$ cat src/rtl/wb_dest_pipe_pkg.sv
// Shared types and constants for the write-destination tracking pipeline.
package wb_dest_pipe_pkg;

  localparam int unsigned RW = 4;
  localparam logic [RW-1:0] NULL_TAG = 4'd0;

  // Load-use FSM encoding.
  typedef enum logic {
    RUN    = 1'b0,
    BUBBLE = 1'b1
  } state_t;

  // Forward-select codes used by the forwarding unit that consumes our tags.
  localparam logic [2:0] FWD_RF   = 3'b000;
  localparam logic [2:0] FWD_MEM1 = 3'b001;
  localparam logic [2:0] FWD_MEM2 = 3'b010;
  localparam logic [2:0] FWD_MEML = 3'b011;
  localparam logic [2:0] FWD_WB1  = 3'b100;
  localparam logic [2:0] FWD_WB2  = 3'b101;
  localparam logic [2:0] FWD_WBL  = 3'b110;

  // Contents of one pipeline slot.
  typedef struct packed {
    logic [RW-1:0] wr1;
    logic          wr1_en;
    logic [RW-1:0] wr2;
    logic          wr2_en;
    logic          ld;
  } slot_t;

  localparam slot_t SLOT_EMPTY = '0;

  // A tag is only meaningful when its enable is set; otherwise it reads as NULL_TAG.
  function automatic logic [RW-1:0] tag_of(input logic en, input logic [RW-1:0] r);
    return en ? r : NULL_TAG;
  endfunction

endpackage

$ cat src/rtl/wb_dest_pipe_slot.sv
// One destination pipeline register: hold beats clear, clear beats load.
module dest_slot
  import wb_dest_pipe_pkg::*;
(
  input  logic  clk,
  input  logic  rst,
  input  logic  hold,
  input  logic  clear,
  input  slot_t d,
  output slot_t q
);

  // Slot register: empty on reset, frozen on hold, bubble on clear.
  always_ff @(posedge clk or posedge rst) begin
    if (rst) begin
      q <= SLOT_EMPTY;
    end else if (!hold) begin
      if (clear) q <= SLOT_EMPTY;
      else       q <= d;
    end
  end

endmodule

$ cat src/rtl/wb_dest_pipe.sv
// Tracks write destinations through EX/MEM/WB, drives forwarding tags and
// register-file write enables, and inserts one bubble on a load-use hazard.
// Handshake: there is no valid/ready pair here; ext_stall freezes every stage,
// and hz_stall asks upstream to hold its ID instruction for exactly one edge.
module wb_dest_pipe
  import wb_dest_pipe_pkg::*;
(
  input  logic          clk,
  input  logic          rst,
  input  logic [RW-1:0] id_wr1,
  input  logic          id_wr1_en,
  input  logic [RW-1:0] id_wr2,
  input  logic          id_wr2_en,
  input  logic          id_wr2_ld,
  input  logic [RW-1:0] id_op1,
  input  logic [RW-1:0] id_op2,
  input  logic [RW-1:0] id_r15,
  input  logic          id_op1_use,
  input  logic          id_op2_use,
  input  logic          id_r15_use,
  input  logic          ext_stall,
  input  logic          flush,
  output logic [RW-1:0] memwrite1,
  output logic [RW-1:0] memwrite2,
  output logic [RW-1:0] wbwrite1,
  output logic [RW-1:0] wbwrite2,
  output logic          memmux,
  output logic          wbmux,
  output logic [RW-1:0] ex_wr1,
  output logic [RW-1:0] ex_wr2,
  output logic          rf_we1,
  output logic          rf_we2,
  output logic [RW-1:0] rf_wa1,
  output logic [RW-1:0] rf_wa2,
  output logic          hz_stall,
  output state_t        fsm_state
);

  slot_t  id_slot, ex_q, mem_q, wb_q;
  state_t state, state_next;
  logic   ex_clear;
  logic   load_in_ex;
  logic   src_hit;

  // Pack the ID-stage destination fields into a slot.
  always_comb begin
    id_slot        = SLOT_EMPTY;
    id_slot.wr1    = id_wr1;
    id_slot.wr1_en = id_wr1_en;
    id_slot.wr2    = id_wr2;
    id_slot.wr2_en = id_wr2_en;
    id_slot.ld     = id_wr2_ld;
  end

  // Load-use detection: a pending load in EX whose target an ID source reads.
  always_comb begin
    load_in_ex = ex_q.ld & ex_q.wr2_en;
    src_hit    = (ex_q.wr2 != NULL_TAG) &&
                 ((id_op1_use && (id_op1 == ex_q.wr2)) ||
                  (id_op2_use && (id_op2 == ex_q.wr2)) ||
                  (id_r15_use && (id_r15 == ex_q.wr2)));
    hz_stall   = (state == RUN) && load_in_ex && src_hit;
    // Both a flush and a hazard replace the ID capture with an empty slot.
    ex_clear   = flush | hz_stall;
  end

  dest_slot u_ex  (.clk(clk), .rst(rst), .hold(ext_stall), .clear(ex_clear), .d(id_slot), .q(ex_q));
  dest_slot u_mem (.clk(clk), .rst(rst), .hold(ext_stall), .clear(1'b0),     .d(ex_q),    .q(mem_q));
  dest_slot u_wb  (.clk(clk), .rst(rst), .hold(ext_stall), .clear(1'b0),     .d(mem_q),   .q(wb_q));

  // FSM state register.
  always_ff @(posedge clk or posedge rst) begin
    if (rst) state <= RUN;
    else     state <= state_next;
  end

  // FSM next state: a bubble lasts exactly one non-frozen edge; flush suppresses it.
  always_comb begin
    state_next = state;
    if (!ext_stall) begin
      case (state)
        RUN:     if (hz_stall && !flush) state_next = BUBBLE;
        BUBBLE:  state_next = RUN;
        default: state_next = RUN;
      endcase
    end
  end

  // Tag and select outputs derived from slot contents.
  always_comb begin
    ex_wr1    = tag_of(ex_q.wr1_en,  ex_q.wr1);
    ex_wr2    = tag_of(ex_q.wr2_en,  ex_q.wr2);
    memwrite1 = tag_of(mem_q.wr1_en, mem_q.wr1);
    memwrite2 = tag_of(mem_q.wr2_en, mem_q.wr2);
    wbwrite1  = tag_of(wb_q.wr1_en,  wb_q.wr1);
    wbwrite2  = tag_of(wb_q.wr2_en,  wb_q.wr2);
    memmux    = mem_q.ld & mem_q.wr2_en;
    wbmux     = wb_q.ld & wb_q.wr2_en;
    rf_we1    = wb_q.wr1_en;
    rf_we2    = wb_q.wr2_en;
    rf_wa1    = wbwrite1;
    rf_wa2    = wbwrite2;
    fsm_state = state;
  end

endmodule

$ cat config.mk
export PLATFORM = asap7
export DESIGN_NAME = wb_dest_pipe
export DESIGN_NICKNAME = d
export VERILOG_FILES = /design/src/rtl/wb_dest_pipe_pkg.sv /design/src/rtl/wb_dest_pipe_slot.sv /design/src/rtl/wb_dest_pipe.sv
export SDC_FILE = /design/constraint.sdc
export NUM_CORES = 1
export LEC_CHECK = 0
export ABC_AREA = 1
export BUFFER_PORTS_ARGS = -buffer_cell BUFx2_ASAP7_75t_R
export CAP_MARGIN = 20
export CORE_MARGIN = 1.2
export CORE_UTILIZATION = 47
export CORNER = TC
export DETAILED_ROUTE_END_ITERATION = 10
export PLACE_DENSITY_LB_ADDON = 0.12
export SYNTH_ARGS = -nofsm -noshare
export SYNTH_HDL_FRONTEND = slang
export SYNTH_SLANG_ARGS = --single-unit
$ cat constraint.sdc
# times in ps, capacitances in fF
create_clock -name clk -period 350 [get_ports clk]
set_input_delay 70 -clock clk [delete_from_list [all_inputs] [get_ports clk]]
set_output_delay 70 -clock clk [all_outputs]
set_load 5 [all_outputs]
==> impl_metrics.env <==
export IMPL_cts_clk_slew_worst_paths_ps=33
export IMPL_cts_root_buf="BUFx2"
export IMPL_vdd_drop_max_mv=1.73
export IMPL_final_area_sq_um=37.7
export IMPL_synth_top_area_share_pct=43.5
export IMPL_grt_pass1_wl_um=836
export IMPL_fin_ws_ps=2.86
export IMPL_vias=1888
export IMPL_worst_hold_slack_ps=29.7
export IMPL_finalClockSkew_ps=4.67
export IMPL_r2r_slack_ps=71
export IMPL_drt_m2_wl_um=179
export IMPL_utilization_pct=63.3
export IMPL_fin_nets=347
export IMPL_grt_pass1_vias=1943
export IMPL_globalplace_congestion=0.509
export IMPL_wl_m4_um=50
export IMPL_power_mw=0.276
export IMPL_dr_pass1_iters=4
export IMPL_reg2reg_to="u_ex.q[8]$_DFFE_PP0N_"
export IMPL_status="finished clean"
export IMPL_drc=0
export IMPL_period_needed_ps=347
export IMPL_crit_fanout=3
export IMPL_syn_area_sq_um=29.7
export IMPL_hold_depth=3
export IMPL_drive_above_1_share_pct=36.5
export IMPL_synth_top_cell_by_area="DFFASRHQNx1"
export IMPL_final_common_cell="BUFx2"
export IMPL_final_cells=374
export IMPL_holdBufCountCts=0
export IMPL_place_inst=358
export IMPL_setup_viol_count_final=0
export IMPL_antennaDiodeCount=0
export IMPL_synthTopCellsByArea="DFFASRHQNx1 (43%), NOR2x1 (12%), NAND2x1 (7.1%)"
export IMPL_top_usage_layer="M2"
export IMPL_layout_common_cells="BUFx2 (71), INVx1 (39), NOR2x1 (39), DFFASRHQNx1 (34), TIEHIx1 (34)"
export IMPL_start_util_pct=49.8
export IMPL_rsz0062_at_grt="true"
export IMPL_wirelength_um=484
export IMPL_post_place_ws_ps=42.1
export IMPL_grt_usage_pct=6.00
export IMPL_seq_area_frac_synth_pct=43.5
export IMPL_synth_cells=219
export IMPL_fmax_mhz=2880
export IMPL_grt_overflow=0
export IMPL_htree_levels=2
export IMPL_placeableCoreArea_sq_um=59.6
export IMPL_tns_ps=0
export IMPL_hold_violations=0
export IMPL_port_buffers=67
export IMPL_viasPerCell=5.05
export IMPL_start_kind="flop"
export IMPL_drtAntennaViolNets=0
export IMPL_rr_worst_depth=7
export IMPL_grt_m2_usage_pct=12.2
export IMPL_fin_crit_sh_pct=99.2
export IMPL_dpl_cell_area_sq_um=36.1
export IMPL_dp_hpwl_um=391
export IMPL_wl_m3_um=212
export IMPL_worstSetupEndpointType="primary output"
export IMPL_p_leak_nw=25.9
export IMPL_crit_arrival_ps=277
export IMPL_slew_violations=0
export IMPL_worst_hold_path_endpoint="u_ex.q[3]$_DFFE_PP0N_"
export IMPL_path_class="flop to primary output"
export IMPL_clockBufferDepth=2
export IMPL_powerDensity_mw_per_mm2=7300
export IMPL_die_y_um=10.3
export IMPL_io_pins=68
export IMPL_area_growth_pct=27.3
export IMPL_cap_violations=0
export IMPL_drt_initial_drc_count=45
export IMPL_syn_area_per_cell_sq_um=0.135
export IMPL_rows=28
export IMPL_relSlewSlack_pct=63.5
export IMPL_post_drt_wl_per_cell_um=1.29
export IMPL_cts_tree="done"
export IMPL_use_m3_pct=11.0
export IMPL_synth_cell_types=23
export IMPL_cp_required_ps=280
export IMPL_hp_class="primary input to flop"
export IMPL_yosysWarnings=1
export IMPL_synth_seq_cells=34
export IMPL_grt_max_degree=57
export IMPL_use_m4_pct=2.72
export IMPL_rr_startpoint="u_ex.q[3]$_DFFE_PP0N_"
export IMPL_clkLatencyLatePin_ps=52
export IMPL_hold_path_startpoint="id_wr2[1]"
export IMPL_cts_buffers_inserted=5
export IMPL_die_area_sq_um=107
export IMPL_worstMarginPinSlew_ps=117
export IMPL_clock_sinks=34
export IMPL_die_width_um=10.3
where the power goes:
group / internal (mW) / total, mW / leakage, nW / switching (mW)
registers: 0.0968 / 0.110 / 5.58 / 0.0133
clock network: 0.0374 / 0.0768 / 0.989 / 0.0394
logic: 0.0371 / 0.0888 / 19.3 / 0.0516
synthesized netlist by cell type:
master,instances
INVx1,39
NOR2x1,39
DFFASRHQNx1,34
NAND2x1,24
BUFx2,17
OAI21x1,14
AO21x1,11
OA21x2,11
XOR2x2,8
BUFx6f,5
NAND2x2,3
XOR2x1,3
AND2x2,1
AND3x1,1
AND4x1,1
NAND3x1,1
NAND3x2,1
NOR2x2,1
NOR3x1,1
NOR3x2,1
OR2x2,1
TIEHIx1,1
XNOR2x2,1
worst max-delay path: stages, from the launching register on:
cell	delay (ps)
DFFASRHQNx1	81
BUFx3	32
XOR2x1	28
NAND2x2	16
NOR3x2	17
OAI21x1	17
INVx1	10
BUFx3	23
routing by layer:
layer  part of all wire, %  up-vias
M7                       0        -
M2                      37      938
M1                       -      794
M5                     8.7        0
M3                      44      117
M6                       0        0
M4                      10       39
cell families after synthesis:
family	count (synthesis)	synth area share, %
buf+inv	61	12.4
simple gates	75	24.8
flops	34	43.5
xor+xnor	12	6.64
compound gates	36	12.5
other cells	1	0.147
flip-flops by register name, summed over array words and instances (netlist names):
signal,cells
u_ex.q,11
fsm_state,1
u_mem.q,11
u_wb.q,11
how the worst max path moves through the flow:
stage / start / endpoint / slack [ps]
finish: u_ex.q[3]$_DFFE_PP0N_ / hz_stall / 3
global placement: u_ex.q[4]$_DFFE_PP0N_ / hz_stall / 47
floorplan: u_ex.q[3]$_DFFE_PP0N_ / hz_stall / 72
detailed placement: u_ex.q[4]$_DFFE_PP0N_ / hz_stall / 42
CTS: u_ex.q[3]$_DFFE_PP0N_ / hz_stall / 0.8
global route: u_ex.q[3]$_DFFE_PP0N_ / hz_stall / -8
final cells by class:
class / instances / area (sq um)
clock inverter: 1 / 0.0875
clock buffer: 7 / 0.744
tie: 34 / 1.49
sequential: 34 / 12.9
tap: 56 / 1.63
inverter: 39 / 1.71
fill: 341 / 21.9
multi-input combinational: 123 / 13.0
timing repair buffer: 80 / 6.15
repair_timing:
action,CTS,global route
pin swaps,5,2
gates resized for setup,1,0
setup buffers,8,0
endpoints found under the setup margin,1,1
No activity file was read; power rests on OpenSTA's default activity.
